Note: the PDK is modified. The flow below ran on IHP SG13G2 with a modified .lib file, in which the cells' delays, pin capacitances and power were randomly rescaled. The results are therefore not those of the original IHP SG13G2. The other PDK files (.lef, .gds, wire RC) are unchanged.

### src/rtl/typed_skid_buffer_if.sv
// Valid/ready channel bundle for typed_skid_buffer: upstream (fwd_*) and
// downstream (rev_*) sides of one pipeline stage.
//
// Handshake: a transfer happens on a rising clock edge where both valid and
// ready are sampled high (push = fwd_valid & fwd_ready, pop = rev_valid &
// rev_ready). A source holds valid and data stable until the transfer.
// Ready may be low with or without valid, and data is ignored while valid = 0.
interface typed_skid_buffer_if #(
  parameter type TYPE_T = logic [255:0]
);
  TYPE_T fwd_data;
  logic  fwd_valid;
  logic  fwd_ready;
  TYPE_T rev_data;
  logic  rev_valid;
  logic  rev_ready;

  // Environment side: drives upstream payload, accepts downstream payload.
  modport master (
    output fwd_data, fwd_valid, rev_ready,
    input  fwd_ready, rev_data, rev_valid
  );

  // Block side: accepts upstream payload, drives downstream payload.
  modport slave (
    input  fwd_data, fwd_valid, rev_ready,
    output fwd_ready, rev_data, rev_valid
  );
endinterface

### src/rtl/typed_skid_buffer.sv
// Registered valid/ready stage. Mode 0 is a two-entry skid buffer
// (1 transfer/cycle); Mode 1 is a single-entry slice (1 transfer per 2 cycles).
// fwd_ready, rev_valid and rev_data all come straight from flops, so no
// combinational path crosses the block in either direction.
module typed_skid_buffer #(
  parameter type TYPE_T = logic [255:0],
  parameter int  Mode   = 0
) (
  input  logic                clk,
  input  logic                rst,
  typed_skid_buffer_if.slave  bus,
  output logic [1:0]          o_dbg_state
);

  typedef enum logic [1:0] {
    EMPTY = 2'd0,
    ONE   = 2'd1,
    FULL  = 2'd2
  } state_t;

  if (Mode == 0 || Mode == 1) begin : g_mode_ok
  end else begin : g_mode_bad
    $error("typed_skid_buffer: Mode must be 0 or 1");
  end

  state_t r_state;
  state_t w_state_next;
  logic   r_fwd_ready;
  logic   r_rev_valid;
  TYPE_T  r_main;   // output register, always holds the oldest entry
  TYPE_T  r_skid;   // overflow register, second entry while FULL

  logic   w_push;
  logic   w_pop;
  logic   w_load_main_fwd;
  logic   w_load_main_skid;
  logic   w_load_skid;
  logic   w_fwd_ready_next;
  logic   w_rev_valid_next;

  assign w_push = bus.fwd_valid & r_fwd_ready;
  assign w_pop  = r_rev_valid & bus.rev_ready;

  // Next-state, register-load selects and next output flags.
  always_comb begin
    w_state_next     = r_state;
    w_load_main_fwd  = 1'b0;
    w_load_main_skid = 1'b0;
    w_load_skid      = 1'b0;
    if (Mode == 1) begin
      case (r_state)
        EMPTY: if (w_push) begin
          w_state_next    = ONE;
          w_load_main_fwd = 1'b1;
        end
        ONE:   if (w_pop) w_state_next = EMPTY;
        default: w_state_next = EMPTY;
      endcase
    end else begin
      case (r_state)
        EMPTY: if (w_push) begin
          w_state_next    = ONE;
          w_load_main_fwd = 1'b1;
        end
        ONE: begin
          if (w_push && w_pop) begin
            w_load_main_fwd = 1'b1;
          end else if (w_push) begin
            w_state_next = FULL;
            w_load_skid  = 1'b1;
          end else if (w_pop) begin
            w_state_next = EMPTY;
          end
        end
        FULL: if (w_pop) begin
          w_state_next     = ONE;
          w_load_main_skid = 1'b1;
        end
        default: w_state_next = EMPTY;
      endcase
    end
    w_rev_valid_next = (w_state_next != EMPTY);
    w_fwd_ready_next = (Mode == 1) ? (w_state_next == EMPTY)
                                   : (w_state_next != FULL);
  end

  // State and handshake flags; reset empties the stage and blocks upstream.
  always_ff @(posedge clk) begin
    if (rst) begin
      r_state     <= EMPTY;
      r_rev_valid <= 1'b0;
      r_fwd_ready <= 1'b0;
    end else begin
      r_state     <= w_state_next;
      r_rev_valid <= w_rev_valid_next;
      r_fwd_ready <= w_fwd_ready_next;
    end
  end

  // Payload registers carry no reset; contents are don't-care while empty.
  always_ff @(posedge clk) begin
    if (w_load_main_fwd) begin
      r_main <= bus.fwd_data;
    end else if (w_load_main_skid) begin
      r_main <= r_skid;
    end
    if (w_load_skid) begin
      r_skid <= bus.fwd_data;
    end
  end

  assign bus.fwd_ready = r_fwd_ready;
  assign bus.rev_valid = r_rev_valid;
  assign bus.rev_data  = r_main;
  assign o_dbg_state   = r_state;

  a_stall_stable : assert property (@(posedge clk) disable iff (rst)
    (r_rev_valid && !bus.rev_ready) |=> (r_rev_valid && $stable(r_main)));

  a_reset_quiet : assert property (@(posedge clk)
    rst |=> (!r_fwd_ready && !r_rev_valid));

endmodule

### src/flat_wrapper.sv
// flat-port wrapper written by rule: the top's interface ports become plain ports
module typed_skid_buffer_flat 
#(
  parameter type TYPE_T = logic [255:0],
  parameter int  Mode   = 0
)
  (clk, rst, o_dbg_state, bus_fwd_data, bus_fwd_valid, bus_rev_ready, bus_fwd_ready, bus_rev_data, bus_rev_valid);
  typed_skid_buffer_if #(.TYPE_T(TYPE_T)) bus_i ();
  input  logic clk;
  input  logic rst;
  output logic [1:0] o_dbg_state;
  input wire logic [$bits(bus_i.fwd_data)-1:0] bus_fwd_data;
  input wire logic [$bits(bus_i.fwd_valid)-1:0] bus_fwd_valid;
  input wire logic [$bits(bus_i.rev_ready)-1:0] bus_rev_ready;
  output wire logic [$bits(bus_i.fwd_ready)-1:0] bus_fwd_ready;
  output wire logic [$bits(bus_i.rev_data)-1:0] bus_rev_data;
  output wire logic [$bits(bus_i.rev_valid)-1:0] bus_rev_valid;
  assign bus_i.fwd_data = bus_fwd_data;
  assign bus_i.fwd_valid = bus_fwd_valid;
  assign bus_i.rev_ready = bus_rev_ready;
  assign bus_fwd_ready = bus_i.fwd_ready;
  assign bus_rev_data = bus_i.rev_data;
  assign bus_rev_valid = bus_i.rev_valid;
  typed_skid_buffer #(.TYPE_T(TYPE_T), .Mode(Mode)) u_core (.clk(clk), .rst(rst), .bus(bus_i), .o_dbg_state(o_dbg_state));
endmodule
### config.mk
export PLATFORM = ihp-sg13g2
export DESIGN_NAME = typed_skid_buffer_flat
export DESIGN_NICKNAME = d
export VERILOG_FILES = /design/src/rtl/typed_skid_buffer_if.sv /design/src/rtl/typed_skid_buffer.sv /design/src/flat_wrapper.sv
export SDC_FILE = /design/constraint.sdc
export NUM_CORES = 1
export LEC_CHECK = 0
export ABC_AREA = 0
export BUFFER_PORTS_ARGS = -buffer_cell sg13g2_buf_4
export CORE_UTILIZATION = 58
export CTS_CLUSTER_DIAMETER = 60
export DETAILED_ROUTE_END_ITERATION = 10
export LIB_FILES = /design/modified/sg13g2_stdcell_typ_1p20V_25C.lib
export PLACE_DENSITY_LB_ADDON = 0.08
export SLEW_MARGIN = 10
export SYNTH_ARGS = -nofsm -noshare
export SYNTH_HDL_FRONTEND = slang
export SYNTH_SLANG_ARGS = --single-unit
### constraint.sdc
create_clock -name clk -period 2.3 [get_ports clk]
set_clock_uncertainty 0.2 [all_clocks]
set_input_delay 0.23 -clock clk [delete_from_list [all_inputs] [get_ports clk]]
set_output_delay 0.23 -clock clk [all_outputs]
set_load 0.1 [all_outputs]
### ihp-sg13g2_excerpts/config.mk
# Excerpt of ihp-sg13g2/config.mk
# A value set with ?= is a default, which the design's own settings replace.
export DONT_USE_CELLS += \
sg13g2_lgcp_1 \
sg13g2_sighold \
sg13g2_slgcp_1 \
sg13g2_dfrbp_2
export CORE_MARGIN ?= 17.5
export PLACE_DENSITY ?= 0.65
export MIN_ROUTING_LAYER    ?= Metal2
export MAX_ROUTING_LAYER    ?= Metal5
### ihp-sg13g2_excerpts/tech.lef
# Excerpt of ihp-sg13g2/lef/sg13g2_tech.lef
LAYER Metal2
  TYPE ROUTING ;
  DIRECTION VERTICAL ;
  PITCH 0.48 ;
  WIDTH 0.20 ;
END Metal2
LAYER Metal3
  TYPE ROUTING ;
  DIRECTION HORIZONTAL ;
  PITCH 0.42 ;
  WIDTH 0.20 ;
END Metal3
LAYER Metal4
  TYPE ROUTING ;
  DIRECTION VERTICAL ;
  PITCH 0.48 ;
  WIDTH 0.20 ;
END Metal4
LAYER Metal5
  TYPE ROUTING ;
  DIRECTION HORIZONTAL ;
  PITCH 0.42 ;
  WIDTH 0.20 ;
END Metal5
# Excerpt of ihp-sg13g2/lef/sg13g2_stdcell.lef
SITE CoreSite
  CLASS CORE ;
  SIZE 0.48 BY 3.78 ;
END CoreSite
### ihp-sg13g2_excerpts/setRC.tcl
# Excerpt of ihp-sg13g2/setRC.tcl
# Resistance in kohm and capacitance in pF, per um of wire. Final timing uses extracted values instead.
set_layer_rc -layer Metal2 -resistance 2.53519E-03 -capacitance 1.69121E-04
set_layer_rc -layer Metal3 -resistance 1.54329E-03 -capacitance 1.82832E-04
set_layer_rc -layer Metal4 -resistance 6.31424E-04 -capacitance 1.66454E-04
set_layer_rc -layer Metal5 -resistance 6.84051E-04 -capacitance 8.57431E-05
set_wire_rc -signal -resistance 2.07259E-03 -capacitance 1.73072E-04
set_wire_rc -clock -resistance 2.48603E-03 -capacitance 1.44812E-04
### ihp-sg13g2_excerpts/modified/cells.lib
/* modified .lib (not the original values) */
/* An excerpt, not the whole library; the values are the modified ones that the flow read. It holds,
   for a selection of cell families, the type with the most instances after synthesis (run 1). Some
   cells of the worst setup path after layout (run 1) are included. Delay tables are given for some
   arcs of that path, cut to the rows and columns near its slews and loads. Of an arc's conditions,
   only those that set its delay on the path are kept. The other tables are samples, cut to their
   first index points. Other cells, attributes and tables are omitted. */
/* /design/modified/sg13g2_stdcell_typ_1p20V_25C.lib (modified) */
library (sg13g2_stdcell_typ_1p20V_25C) {
  delay_model : table_lookup;
  capacitive_load_unit (1,pf);
  leakage_power_unit : "1pW";
  time_unit : "1ns";
  voltage_unit : "1V";
  nom_voltage : 1.2;
  power_lut_template (POWER_7x7ds1) {
    variable_1 : input_transition_time;
    variable_2 : total_output_net_capacitance;
  }
  lu_table_template (TIMING_DELAY_7x7ds1) {
    variable_1 : input_net_transition;
    variable_2 : total_output_net_capacitance;
  }
  power_lut_template (passive_POWER_7x1ds1) {
    variable_1 : input_transition_time;
  }
  cell (sg13g2_a22oi_1) {
    area : 10.8486;
    cell_leakage_power : 173.581;
    pin (Y) {
      direction : "output";
      function : "!((A1*A2)+(B1*B2))";
      timing () {
        related_pin : "A1";
        timing_sense : negative_unate;
        timing_type : combinational;
        cell_rise (TIMING_DELAY_7x7ds1) {
          index_1 ("0.0186, 0.0966, 0.174");
          index_2 ("0.001, 0.0234");
          values ( \
            "0.0454233, 0.155862", \
            "0.0689035, 0.183839", \
            "0.0828664, 0.207126" \
          );
        }
      }
      internal_power () {
        related_pin : "B2";
        rise_power (POWER_7x7ds1) {
          index_1 ("0.0186, 0.0966");
          index_2 ("0.001, 0.0234");
          values ( \
            "0.00146482, 0.00160314", \
            "0.00131492, 0.00147515" \
          );
        }
      }
    }
    pin (A1) {
      direction : "input";
      capacitance : 0.0026691;
    }
    pin (A2) {
      direction : "input";
      capacitance : 0.00266229;
    }
    pin (B1) {
      direction : "input";
      capacitance : 0.00261257;
    }
    pin (B2) {
      direction : "input";
      capacitance : 0.00259324;
    }
  }
  cell (sg13g2_and2_1) {
    area : 9.072;
    cell_leakage_power : 126.601;
    pin (X) {
      direction : "output";
      function : "(A*B)";
      timing () {
        related_pin : "A";
        timing_sense : positive_unate;
        timing_type : combinational;
        cell_rise (TIMING_DELAY_7x7ds1) {
          index_1 ("0.0186, 0.0966, 0.174");
          index_2 ("0.001, 0.0234, 0.039");
          values ( \
            "0.0543639, 0.110767, 0.146604", \
            "0.0807595, 0.137961, 0.173735", \
            "0.098081, 0.15596, 0.191919" \
          );
        }
      }
    }
    pin (A) {
      direction : "input";
      capacitance : 0.0022883;
    }
    pin (B) {
      direction : "input";
      capacitance : 0.00228251;
    }
  }
  cell (sg13g2_buf_8) {
    area : 23.5872;
    cell_leakage_power : 948.985;
    pin (X) {
      direction : "output";
      function : "A";
      timing () {
        related_pin : "A";
        timing_sense : positive_unate;
        timing_type : combinational;
        cell_rise (TIMING_DELAY_7x7ds1) {
          index_1 ("0.174, 0.3294, 0.6408");
          index_2 ("0.001, 0.1872, 0.312");
          values ( \
            "0.146662, 0.240877, 0.294971", \
            "0.190767, 0.290516, 0.344172", \
            "0.251576, 0.363175, 0.415959" \
          );
        }
      }
    }
    pin (A) {
      direction : "input";
      capacitance : 0.00942236;
    }
  }
  cell (sg13g2_dfrbpq_1) {
    area : 48.9888;
    cell_leakage_power : 469.675;
    pin (Q) {
      direction : "output";
      function : "IQ";
      timing () {
        related_pin : "CLK";
        timing_sense : non_unate;
        timing_type : rising_edge;
        cell_rise (TIMING_DELAY_7x7ds1) {
          index_1 ("0.0186, 0.0966");
          index_2 ("0.001, 0.0234");
          values ( \
            "0.204769, 0.290238", \
            "0.253987, 0.34021" \
          );
        }
      }
    }
    pin (CLK) {
      direction : "input";
      capacitance : 0.00329592;
      internal_power () {
        rise_power (passive_POWER_7x1ds1) {
          index_1 ("0.0186, 0.0966, 0.174");
          values ( \
            "0.00618621, 0.00596988, 0.00598466" \
          );
        }
      }
    }
    pin (D) {
      direction : "input";
      capacitance : 0.00168935;
    }
    pin (RESET_B) {
      direction : "input";
      capacitance : 0.00605313;
    }
    ff (IQ,IQN) {
      clear : "RESET_B'";
      clocked_on : "CLK";
      next_state : "D";
    }
  }
  cell (sg13g2_inv_1) {
    area : 5.4432;
    cell_leakage_power : 48.5125;
    pin (Y) {
      direction : "output";
      function : "!(A)";
      timing () {
        related_pin : "A";
        timing_sense : negative_unate;
        timing_type : combinational;
        cell_rise (TIMING_DELAY_7x7ds1) {
          index_1 ("0.0186, 0.0966");
          index_2 ("0.001, 0.0234");
          values ( \
            "0.0259115, 0.10697", \
            "0.0501901, 0.160498" \
          );
        }
      }
    }
    pin (A) {
      direction : "input";
      capacitance : 0.0029248;
    }
  }
  cell (sg13g2_mux2_1) {
    area : 18.144;
    cell_leakage_power : 298.07;
    pin (X) {
      direction : "output";
      function : "(!S*A0)+(S*A1)";
      timing () {
        related_pin : "S";
        timing_sense : negative_unate;
        timing_type : combinational;
        when : "(A0 * !A1)";
        cell_fall (TIMING_DELAY_7x7ds1) {
          index_1 ("0.174, 0.3294");
          index_2 ("0.001, 0.0234, 0.039");
          values ( \
            "0.291832, 0.391321, 0.446282", \
            "0.337911, 0.437542, 0.492352" \
          );
        }
      }
      internal_power () {
        related_pin : "S";
        rise_power (POWER_7x7ds1) {
          index_1 ("0.0186, 0.0966, 0.174");
          index_2 ("0.001, 0.0234");
          values ( \
            "0.00608144, 0.00633644", \
            "0.00602024, 0.00626231", \
            "0.00599933, 0.00619397" \
          );
        }
      }
    }
    pin (A0) {
      direction : "input";
      capacitance : 0.00261372;
    }
    pin (A1) {
      direction : "input";
      capacitance : 0.00271153;
    }
    pin (S) {
      direction : "input";
      capacitance : 0.00474729;
    }
  }
  cell (sg13g2_nand2_1) {
    area : 7.2576;
    cell_leakage_power : 82.0581;
    pin (Y) {
      direction : "output";
      function : "!(A*B)";
    }
    pin (A) {
      direction : "input";
      capacitance : 0.00291479;
    }
    pin (B) {
      direction : "input";
      capacitance : 0.0030079;
    }
  }
  cell (sg13g2_nand3b_1) {
    area : 12.7008;
    pin (Y) {
      direction : "output";
      function : "!(!A_N*B*C)";
      timing () {
        related_pin : "B";
        timing_sense : negative_unate;
        timing_type : combinational;
        cell_fall (TIMING_DELAY_7x7ds1) {
          index_1 ("0.0966, 0.174, 0.3294");
          index_2 ("0.001, 0.0234");
          values ( \
            "0.11587, 0.323093", \
            "0.140163, 0.367567", \
            "0.17344, 0.44433" \
          );
        }
      }
    }
    pin (A_N) {
      direction : "input";
      capacitance : 0.00224479;
    }
    pin (B) {
      direction : "input";
      capacitance : 0.00300282;
    }
    pin (C) {
      direction : "input";
      capacitance : 0.00301974;
    }
  }
  cell (sg13g2_nor2_1) {
    area : 7.2576;
    cell_leakage_power : 82.9235;
    pin (Y) {
      direction : "output";
      function : "!(A+B)";
    }
    pin (A) {
      direction : "input";
      capacitance : 0.00276702;
    }
    pin (B) {
      direction : "input";
      capacitance : 0.00265634;
    }
  }
  cell (sg13g2_nor3_1) {
    area : 9.072;
    pin (Y) {
      direction : "output";
      function : "!(A+B+C)";
      timing () {
        related_pin : "C";
        timing_sense : negative_unate;
        timing_type : combinational;
        cell_rise (TIMING_DELAY_7x7ds1) {
          index_1 ("0.174, 0.3294");
          index_2 ("0.001, 0.0234, 0.039");
          values ( \
            "0.0790461, 0.258831, 0.371037", \
            "0.0979326, 0.307878, 0.423701" \
          );
        }
      }
    }
    pin (A) {
      direction : "input";
      capacitance : 0.00273999;
    }
    pin (B) {
      direction : "input";
      capacitance : 0.00275026;
    }
    pin (C) {
      direction : "input";
      capacitance : 0.00263787;
    }
  }
  cell (sg13g2_o21ai_1) {
    area : 9.072;
    cell_leakage_power : 163.366;
    pin (Y) {
      direction : "output";
      function : "!((A1+A2)*B1)";
      timing () {
        related_pin : "A1";
        timing_sense : negative_unate;
        timing_type : combinational;
        cell_rise (TIMING_DELAY_7x7ds1) {
          index_1 ("0.0186, 0.0966, 0.174");
          index_2 ("0.001, 0.0234");
          values ( \
            "0.0895676, 0.29966", \
            "0.127767, 0.343083", \
            "0.152605, 0.380245" \
          );
        }
      }
    }
    pin (A1) {
      direction : "input";
      capacitance : 0.00360756;
    }
    pin (A2) {
      direction : "input";
      capacitance : 0.00357444;
    }
    pin (B1) {
      direction : "input";
      capacitance : 0.0034343;
    }
  }
  cell (sg13g2_or3_1) {
    area : 12.7008;
    cell_leakage_power : 86.5653;
    pin (X) {
      direction : "output";
      function : "(A+B+C)";
      timing () {
        related_pin : "A";
        timing_sense : positive_unate;
        timing_type : combinational;
        cell_rise (TIMING_DELAY_7x7ds1) {
          index_1 ("0.0186, 0.0966");
          index_2 ("0.001, 0.0234, 0.039");
          values ( \
            "0.0761766, 0.155992, 0.20757", \
            "0.124422, 0.204703, 0.256233" \
          );
        }
      }
    }
    pin (A) {
      direction : "input";
      capacitance : 0.00277583;
    }
    pin (B) {
      direction : "input";
      capacitance : 0.00270456;
    }
    pin (C) {
      direction : "input";
      capacitance : 0.0025713;
    }
  }
  cell (sg13g2_tiehi) {
    area : 7.2576;
    cell_leakage_power : 59.8081;
    pin (L_HI) {
      direction : "output";
      function : "1";
    }
  }
}
# results with the modified .lib
## The excerpt's cells in the synthesized netlist (run 1)

Instances and area:

| cell type | number | area of all instances (um2) |
|---|---|---|
| dfrbpq_1 | 516 | 25,278.2 |
| inv_1 | 258 | 1,404.3 |
| o21ai_1 | 257 | 2,331.5 |
| mux2_1 | 256 | 4,644.9 |
| a22oi_1 | 256 | 2,777.2 |
| buf_8 | 53 | 1,250.1 |
| and2_1 | 4 | 36.3 |
| nor2_1 | 4 | 29.0 |
| nand2_1 | 3 | 21.8 |
| nand3b_1 | 1 | 12.7 |
| or3_1 | 1 | 12.7 |
| nor3_1 | 1 | 9.1 |
| tiehi | 1 | 7.3 |
| other types (10) | 70 | 816.5 |
| all cells | 1,681 | 38,631.6 |

## Worst setup path after layout (run 1), arc by arc

With extracted wires. A load is pins plus wire; the timer also models wire resistance, so a delay can differ from the table's value at that load.

| launch | value |
|---|---|
| path type | flip-flop to flip-flop |
| clock arrival at the launching flip-flop | 0.5544 ns |

Arcs:

| cell type | pins | edge in and out | input wire delay (ns) | slew at the input (ns) | fanout | load (pF) | arc delay (ns) |
|---|---|---|---|---|---|---|---|
| dfrbpq_1 | CLK->Q | rise->rise | 0.0000 | 0.0314 | 3 | 0.0167 | 0.2726 |
| nand3b_1 | B->Y | rise->fall | 0.0002 | 0.0991 | 3 | 0.0137 | 0.2344 |
| nor3_1 | C->Y | fall->rise | 0.0001 | 0.1989 | 2 | 0.0157 | 0.2032 |
| buf_8 | A->X | rise->rise | 0.0001 | 0.1990 | 8 | 0.0787 | 0.1926 |
| buf_1 | A->X | rise->rise | 0.0015 | 0.0700 | 7 | 0.0460 | 0.2483 |
| buf_1 | A->X | rise->rise | 0.0007 | 0.2385 | 6 | 0.0481 | 0.3131 |
| mux2_1 | S->X | rise->fall | 0.0010 | 0.2492 | 1 | 0.0119 | 0.3625 |

| end of the path | value |
|---|---|
| arrival | 2.3850 ns |
| required time | 2.4736 ns |
| slack | 0.0886 ns |

# results with the modified .lib
==> results.json, run 1 <==
{
  "hpwl_mm": 68.8,
  "hold_viol": 0,
  "clock_sinks": 516,
  "dieArea_sq_um": 85900,
  "ant_nets": 0,
  "comb_power_share_pct": 26.6,
  "drtPass1Iterations": 5,
  "fin_nets": 3413,
  "seqPwrFrac_pct": 38.3,
  "layout_common_cells": "buf_4 (520), dfrbpq_1 (516), tiehi (516)",
  "antenna_found_initial": 0,
  "status": "complete, but fails checks",
  "num_vias": 19500,
  "critPathKind": "register to register",
  "syn_area_sq_um": 38600,
  "grt_pass1_vias": 19600,
  "power_density_nw_per_um2": 443,
  "violations": "max-fanout violations",
  "drt_first_iter_violations": 1827,
  "critPathArrivalTime_ps": 2380,
  "synthDistinctLibCells": 23,
  "wl_mm": 115,
  "timing.setup.tns_ps": 0,
  "wl_per_cell_um": 36.2,
  "drv_fanout": 1,
  "die_width_um": 293,
  "clock_latency_ps": 560,
  "grt_overflow_total": 0,
  "endpoint_kind": "register",
  "gp_routability_congestion": 0.591,
  "rrSetupSlack_ps": 90,
  "clock-root-buffer": "buf_8",
  "diodes": 0,
  "dp_slack_ps": 196,
  "grt.total_usage_pct": 17.1,
  "cts_buffers": 83,
  "switching_power_w": 0.00934,
  "fin_hold_ws_ps": 196,
  "leakagePower_nw": 1290,
  "syn-mean-instance-area_sq_um": 23.0,
  "finalMaxSlewViolations": 0,
  "area_delta_synth_final_pct": 51.2,
  "crit_fanout": 8,
  "initial_core_util_pct": 59.2,
  "io_pins": 520,
  "clockPowerShare_pct": 35.1,
  "grt_pass1_wl_mm": 166,
  "hold_class": "input pin to register",
  "cp_slowest_cell": "mux2_1",
  "ys_warn_count": 1,
  "core.rowCount": 67,
  "cp_cell_sequence": "nand3b_1 -> nor3_1 -> buf_8 -> buf_1 -> buf_1 -> mux2_1",
  "avgViaCountPerCell": 6.15,
  "setup-violations-final": 0,
  "final_common_cell": "buf_4",
  "fin_crit_sh_pct": 96.1,
  "drc": 0,
  "ir_drop_v": 0.0103,
  "worstSetupStartpointType": "register",
  "htreeDepth": 4,
  "cp_common_cell": "buf_1",
  "fin_crit_ps": 2210,
  "grt_max_degree": 17,
  "core_sq_um": 65300,
  "ys_seq_area_share_pct": 65.4,
  "netlist_instances": 1681,
  "die_y_um": 293,
  "cp.required_ps": 2470,
  "ys_ff_latch": 516,
  "p_int_w": 0.0166,
  "cts_tree": "built",
  "slowest_delay_ps": 360,
  "io_buffers": 519,
  "switching_share_pct": 36.0,
  "worstMarginPinSlew_ps": 311,
  "fmax_mhz": 452,
  "relSlewSlack_pct": 87.6,
  "setup_slack_ps": 88.7,
  "drive_gt1_share_pct": 21.1,
  "tap-cell-count": 0,
  "drv_cap": 0,
  "clk_path_buf_depth": 3,
  "clk_pin_slew_ps": 30
}
## critical path, delay by kind of cell, from the launching register on
kind / cells / cell delay (ps)
buffers and inverters: 3 / 750
and+or+nand+nor: 2 / 430
muxes: 1 / 360
DFF: 1 / 270
## registers in the layout (all words and copies together) (netlist names)
signal                cells
u_core.bus.fwd_ready      1
u_core.bus.rev_data     256
u_core.r_skid           256
u_core.o_dbg_state        2
u_core.bus.rev_valid      1
## cell type report
class	instances	area, sq um
tie	516	3740
fill	1486	6840
timing repair buffer	988	13600
inverter	258	1400
sequential	516	25300
clock buffer	97	4380
multi-input combinational	790	9960
clock inverter	7	47.2
## power by group through the flow
| stage | Clock, W | Combinational, W | Sequential (W) |
|---|---|---|---|
| after global routing | 0.00938 | 0.00717 | 0.0101 |
| final | 0.00909 | 0.00690 | 0.00992 |
| after detailed placement | 0 | 0.00626 | 0.00977 |
| after global placement | 0 | 0.00617 | 0.00968 |
| after floorplan | 0 | 0.00140 | 0.0125 |
| after CTS | 0.00891 | 0.00662 | 0.00975 |
## kinds of logic (layout without fill, tap and decap cells)
logic type,after synthesis,after routing,share of synthesized area [%]
other cells,1,516,0.0188
mux,256,256,12.0
flops,516,516,65.4
simple gates,19,19,0.437
compound gates,515,515,13.3
buf+inv,374,1350,8.79
## repair_timing
action                                 4_1_cts  5_1_grt
hold buffers                               261        0
setup buffers                                0        0
setup endpoints to repair                    0       12
resized for setup                            0        6
endpoints found under the hold margin      516        0
## layer usage
metal   share of wire, %  vias to the layer above  track usage (%)  wire length (um)
Metal1                 -                     8746                -                 -
Metal2                53                     9504             45.6             61400
Metal3                38                     1227             22.6             43300
Metal4               8.9                       27             2.57             10200
Metal5             0.060                        -                0                69
## stage by stage
step / utilization [%] / power [W] / std cells / instance area (sq um)
final: 89.5 / 0.0259 / 3172 / 58400
after global routing: 89.5 / 0.0266 / 3172 / 58400
after CTS: 89.5 / 0.0253 / 3172 / 58400
after detailed placement: 76.2 / 0.0160 / 2807 / 49700
after global placement: 76.2 / 0.0158 / 2807 / 49700
after floorplan: - / 0.0139 / 2196 / 42400
## worst paths after layout
path / endpoint / startpoint / cells past startpoint
max: u_core.r_skid[255] / u_core.bus.fwd_ready / 6
min reg2reg: u_core.bus.rev_data[117] / u_core.r_skid[117] / 2
max reg2reg: u_core.r_skid[255] / u_core.bus.fwd_ready / 6
min: u_core.bus.rev_data[117] / bus_fwd_data[117] / 4
## cell usage after synthesis
library cell / count / area (sq um)
nand2_1: 3 / 21.8
buf_2: 18 / 163
and2_1: 4 / 36.3
buf_1: 36 / 261
nand3_1: 2 / 18.1
or2_2: 1 / 10.9
nor2b_1: 1 / 9.07
buf_16: 6 / 272
or2_1: 1 / 9.07
o21ai_1: 257 / 2330
nor3_1: 1 / 9.07
a22oi_1: 256 / 2780
a21oi_2: 1 / 14.5
buf_4: 3 / 43.5
buf_8: 53 / 1250
nand3b_1: 1 / 12.7
mux2_1: 256 / 4640
inv_1: 258 / 1400
a221oi_1: 1 / 14.5
or3_1: 1 / 12.7
tiehi: 1 / 7.26
dfrbpq_1: 516 / 25300
nor2_1: 4 / 29.0
(Power assumes the default switching activity.)
==> run 2: changes to the inputs <==
--- a/config.mk
+++ b/config.mk
@@ -7,11 +7,12 @@
 export LEC_CHECK = 0
 export ABC_AREA = 0
 export BUFFER_PORTS_ARGS = -buffer_cell sg13g2_buf_4
+export CORE_MARGIN = 25
 export CORE_UTILIZATION = 58
 export CTS_CLUSTER_DIAMETER = 60
 export DETAILED_ROUTE_END_ITERATION = 10
 export LIB_FILES = /design/modified/sg13g2_stdcell_typ_1p20V_25C.lib
-export PLACE_DENSITY_LB_ADDON = 0.08
+export PLACE_DENSITY_LB_ADDON = 0.25
 export SLEW_MARGIN = 10
 export SYNTH_ARGS = -nofsm -noshare
 export SYNTH_HDL_FRONTEND = slang
# results with the modified .lib
==> run 2 against run 1 <==
Effect of this change:
- the flow still finishes with violations (max-fanout violations)
- die area up 10%
- clock power is 0.8% higher
- worst hold slack improved by 13 ps
- critical endpoint is now u_core.r_skid[106]
==> results.json, run 2 (synthesized netlist as in run 1, its figures left out) <==
{
  "hold_class": "input pin to register",
  "min_from": "bus_fwd_data[255]",
  "fin_crit_ps": 2250,
  "place_area_sq_um": 49700,
  "tap-cell-count": 0,
  "dieArea_sq_um": 94900,
  "worstSetupStartpointType": "register",
  "cp-startpoint": "u_core.o_dbg_state[1]",
  "rr_worst_depth": 6,
  "grt_pass1_vias": 20200,
  "endpoint_kind": "register",
  "min_path_cells": 4,
  "cts_tree": "built",
  "initial_core_util_pct": 59.3,
  "clock-root-buffer": "buf_8",
  "diodes": 0,
  "hold_viol": 0,
  "grt.total_usage_pct": 17.2,
  "r2r-end": "u_core.r_skid[106]",
  "io_pins": 520,
  "worstMarginPinSlew_ps": 323,
  "dp_cells": 2803,
  "rsz0062_at_grt": "false",
  "status": "complete, but fails checks",
  "area_delta_synth_final_pct": 51.0,
  "fill_cells": 1370,
  "fin_total_pwr_w": 0.0262,
  "num_vias": 20400,
  "fin_nets": 3408,
  "grt_pass1_wl_mm": 181,
  "ant_nets": 0,
  "critPathArrivalTime_ps": 2410,
  "hpwl_mm": 73.1,
  "clk_pin_slew_ps": 40,
  "finalMaxSlewViolations": 0,
  "fin_crit_sh_pct": 97.7,
  "cp.required_ps": 2460,
  "hold_end": "u_core.bus.rev_data[255]",
  "stdcell_count": 3164,
  "rrSetupSlack_ps": 50,
  "htreeDepth": 4,
  "grt_max_degree": 17,
  "layout_common_cells": "buf_4 (526), dfrbpq_1 (516), tiehi (516)",
  "timing.setup.tns_ps": 0,
  "clk_path_buf_depth": 3,
  "stdcell_area_sq_um": 58300,
  "cts_buffers": 82,
  "power_density_nw_per_um2": 449,
  "drv_cap": 0,
  "setup_slack_ps": 53.9,
  "ir_drop_v": 0.00951,
  "crit_fanout": 8,
  "fmax_mhz": 445,
  "drt_first_iter_violations": 2089,
  "core_sq_um": 65200,
  "antenna_found_initial": 0,
  "clock_sinks": 516,
  "drv_fanout": 1,
  "die_width_um": 308,
  "dp_slack_ps": 96.1,
  "io_buffers": 519,
  "violations": "max-fanout violations",
  "wl_per_cell_um": 40.4,
  "drive_gt1_share_pct": 21.1,
  "leakagePower_nw": 1310,
  "clock_latency_ps": 550,
  "setup-violations-final": 0,
  "grt_overflow_total": 0,
  "core.rowCount": 67,
  "relSlewSlack_pct": 87.1,
  "avgViaCountPerCell": 6.44,
  "wl_mm": 128,
  "die_y_um": 308,
  "drc": 0,
  "gp_routability_congestion": 0.615,
  "final_common_cell": "buf_4",
  "r2r_start": "u_core.o_dbg_state[1]",
  "drtPass1Iterations": 5,
  "critPathKind": "register to register"
}
-- run 2: where the power goes --
| group | switching (W) | internal (W) | total, W |
|---|---|---|---|
| clock network | 0.00337 | 0.00579 | 0.00916 |
| logic | 0.00502 | 0.00205 | 0.00706 |
| registers | 0.00123 | 0.00872 | 0.00995 |
| total | 0.00961 | 0.0166 | 0.0262 |
-- run 2: timing repair --
| action | 4_1_cts | 5_1_grt |
|---|---|---|
| hold buffers | 261 | 0 |
| setup endpoints to repair | 0 | 11 |
| setup buffers | 0 | 0 |
| endpoints found under the hold margin | 516 | 0 |
| resized for setup | 0 | 3 |
-- run 2: stage by stage --
| step | hold slack, ps | util [%] |
|---|---|---|
| 2_1_floorplan | 93.3 | - |
| 3_3_place_gp | 186 | 76.2 |
| 3_5_place_dp | 196 | 76.2 |
| 4_1_cts | 144 | 89.5 |
| 5_1_grt | 157 | 89.5 |
| 6_report | 209 | 89.5 |
-- run 2: final cells by class --
cell class | count | area [sq um] | share of cell area, %
Sequential cell | 516 | 25300 | 43.3
Clock inverter | 3 | 18.1 | 0.0311
Clock buffer | 97 | 4380 | 7.50
Inverter | 258 | 1400 | 2.41
Timing Repair Buffer | 984 | 13600 | 23.2
Tie cell | 516 | 3740 | 6.42
Multi-Input combinational cell | 790 | 9960 | 17.1
-- run 2: how the worst max path moves through the flow --
stage | slack [ps] | to | depth (start not counted)
2_1_floorplan | 220 | u_core.bus.rev_data[100] | 8
3_3_place_gp | 250 | u_core.r_skid[246] | 7
3_5_place_dp | 100 | u_core.bus.rev_data[85] | 9
4_1_cts | 110 | u_core.bus.rev_data[40] | 8
5_1_grt | 0.5 | u_core.r_skid[106] | 6
6_report | 50 | u_core.r_skid[106] | 6
-- run 2: per-layer routing --
layer / vias up / wire length [um] / global-route usage, % / share of wire, %
Metal5: - / 166 / 0.0218 / 0.13
Metal4: 22 / 12800 / 3.12 / 10
Metal3: 1455 / 49400 / 23.0 / 39
Metal2: 10200 / 65600 / 45.4 / 51
Metal1: 8731 / - / - / -
-- run 2: worst max-delay path, stage by stage (launching register included) --
cell and delay, ps:
dfrbpq_1 290, nand3b_1 280, nor3_1 150, buf_4 230, buf_2 220, buf_1 290, mux2_1 390
==> run 3: changes to the inputs <==
--- a/config.mk
+++ b/config.mk
@@ -12,7 +12,7 @@
 export CTS_CLUSTER_DIAMETER = 60
 export DETAILED_ROUTE_END_ITERATION = 10
 export LIB_FILES = /design/modified/sg13g2_stdcell_typ_1p20V_25C.lib
-export PLACE_DENSITY_LB_ADDON = 0.25
+export PLACE_DENSITY = 0.88
 export SLEW_MARGIN = 10
 export SYNTH_ARGS = -nofsm -noshare
 export SYNTH_HDL_FRONTEND = slang
# results with the modified .lib
==> run 3 against run 2 <==
Effect of this change:
- the flow finishes with violations (max-fanout violations, negative setup slack)
- clock power increased by 3.7%
- total power is 2.9% higher
- utilization rose by 0.081 points
- critical path depth up 2
- sequential share of layout area is essentially flat
- final cell count shrank 0.28%
- first-iteration DRC count up 45%
- count of clock-buffer cells in the layout increased by 2
- sequential cell count is the same
- sequential power about the same
==> results.json, run 3 (synthesized netlist as in run 1, its figures left out) <==
{
  "status": "complete, but fails checks",
  "violations": "max-fanout violations, negative setup slack",
  "setup_slack_ps": -27.7,
  "rsz0062_at_grt": "true",
  "clock-root-buffer": "buf_8",
  "cp.required_ps": 2440,
  "diodes": 0,
  "antenna_found_initial": 0,
  "gp_routability_congestion": 0.638,
  "hold_class": "input pin to register",
  "stdcell_area_sq_um": 58400,
  "critPathKind": "register to register",
  "endpoint": "u_core.bus.rev_data[218]",
  "drv_cap": 0,
  "timing.setup.tns_ps": -72.8,
  "htreeDepth": 4,
  "clk_path_buf_depth": 3,
  "io_buffers": 519,
  "fin_nets": 3398,
  "drtPass1Iterations": 5,
  "final_common_cell": "buf_4",
  "drive_gt1_share_pct": 22.0,
  "die_width_um": 308,
  "power_density_nw_per_um2": 461,
  "dp_slack_ps": -39.4,
  "leakagePower_nw": 1340,
  "drt_first_iter_violations": 3020,
  "tap-cell-count": 0,
  "rrSetupSlack_ps": -30,
  "num_vias": 22200,
  "layout_common_cells": "buf_4 (527), dfrbpq_1 (516), tiehi (516)",
  "grt_pass1_wl_mm": 194,
  "hpwl_mm": 74.3,
  "clock_sinks": 516,
  "grt_overflow_total": 0,
  "cts_tree": "built",
  "dieArea_sq_um": 94900,
  "ir_drop_v": 0.00939,
  "endpoint_kind": "register",
  "setup-violations-final": 5,
  "clock_latency_ps": 560,
  "initial_core_util_pct": 59.3,
  "core.rowCount": 67,
  "grt_max_degree": 17,
  "r2r_start": "u_core.o_dbg_state[1]",
  "fin_crit_sh_pct": 101,
  "relSlewSlack_pct": 85.6,
  "grt_pass1_vias": 20800,
  "fin_crit_ps": 2330,
  "worstMarginPinSlew_ps": 361,
  "area_delta_synth_final_pct": 51.1,
  "grt.total_usage_pct": 18.7,
  "min_from": "rst",
  "cts_buffers": 83,
  "rr_worst_depth": 8,
  "die_y_um": 308,
  "hold_viol": 0,
  "worstSetupStartpointType": "register",
  "place_area_sq_um": 49600,
  "min_path_cells": 3,
  "crit_fanout": 8,
  "finalMaxSlewViolations": 0,
  "wl_mm": 149,
  "fmax_mhz": 430,
  "drc": 0,
  "r2r-end": "u_core.bus.rev_data[218]",
  "critPathArrivalTime_ps": 2460,
  "drv_fanout": 1,
  "ant_nets": 0,
  "final_util_pct": 89.6,
  "avgViaCountPerCell": 7.04,
  "io_pins": 520,
  "cp-startpoint": "u_core.o_dbg_state[1]",
  "wl_per_cell_um": 47.4,
  "fill_cells": 1287,
  "clk_pin_slew_ps": 40,
  "core_sq_um": 65200
}
[run 3: changes by cell type in the layout (fill, tap and decap cells not counted)]
cell | before | now
buf_1 | 156 | 121
buf_16 | 96 | 97
buf_2 | 30 | 53
buf_4 | 526 | 527
buf_8 | 12 | 14
dlygate4sd3_1 | 261 | 260
nor3_1 | 1 | 0
nor3_2 | 0 | 1
[run 3: what timing repair did]
action / in CTS / in global routing
gates cloned: 0 / 0
hold endpoints to repair: 516 / 0
gates resized for setup: 2 / 37
setup endpoints to repair: 15 / 164
setup buffers: 0 / 2
hold buffers: 260 / 0
pin swaps: 0 / 1
[run 3: metal layers]
layer | wire (um) | vias to the layer above | GRT usage (%)
Metal1 | - | 8716 | -
Metal2 | 69800 | 11000 | 48.9
Metal3 | 54700 | 2422 | 24.6
Metal4 | 24100 | 78 | 4.12
Metal5 | 855 | - | 0.153
[run 3: power breakdown]
part | switching (W) | internal, W | total (W)
Combinational | 0.00529 | 0.00205 | 0.00733
Sequential | 0.00139 | 0.00872 | 0.0101
Clock | 0.00361 | 0.00589 | 0.00950
[run 3: final cells by class]
| class | instances | area, sq um | area share [%] |
|---|---|---|---|
| Sequential cell | 516 | 25300 | 43.3 |
| Timing Repair Buffer | 973 | 13500 | 23.2 |
| Multi-Input combinational cell | 790 | 9970 | 17.1 |
| Clock buffer | 99 | 4450 | 7.62 |
| Tie cell | 516 | 3740 | 6.41 |
| Inverter | 258 | 1400 | 2.40 |
| Clock inverter | 3 | 18.1 | 0.0311 |
[run 3: worst min-delay path by stage]
stage	endpoint	slack, ps
finish	u_core.bus.rev_valid	180
global route	u_core.bus.rev_valid	150
CTS	u_core.bus.rev_data[131]	130
detailed placement	u_core.bus.rev_data[93]	190
global placement	u_core.bus.rev_data[59]	190
floorplan	u_core.o_dbg_state[1]	90
[run 3: per-stage QoR]
| stage | std cells | hold slack, ps | power [W] |
|---|---|---|---|
| 2_1_floorplan | 2196 | 93.3 | 0.0139 |
| 3_5_place_dp | 2791 | 193 | 0.0161 |
| 6_report | 3155 | 177 | 0.0269 |
| 4_1_cts | 3153 | 125 | 0.0256 |
| 3_3_place_gp | 2790 | 185 | 0.0159 |
| 5_1_grt | 3155 | 147 | 0.0275 |
[run 3: critical path: stages, from the launching register on]
cell and delay, ps:
dfrbpq_1 310, nand3b_1 290, buf_1 160, a21oi_2 100
or2_2 240, buf_8 180, buf_8 130, buf_1 250
o21ai_1 250
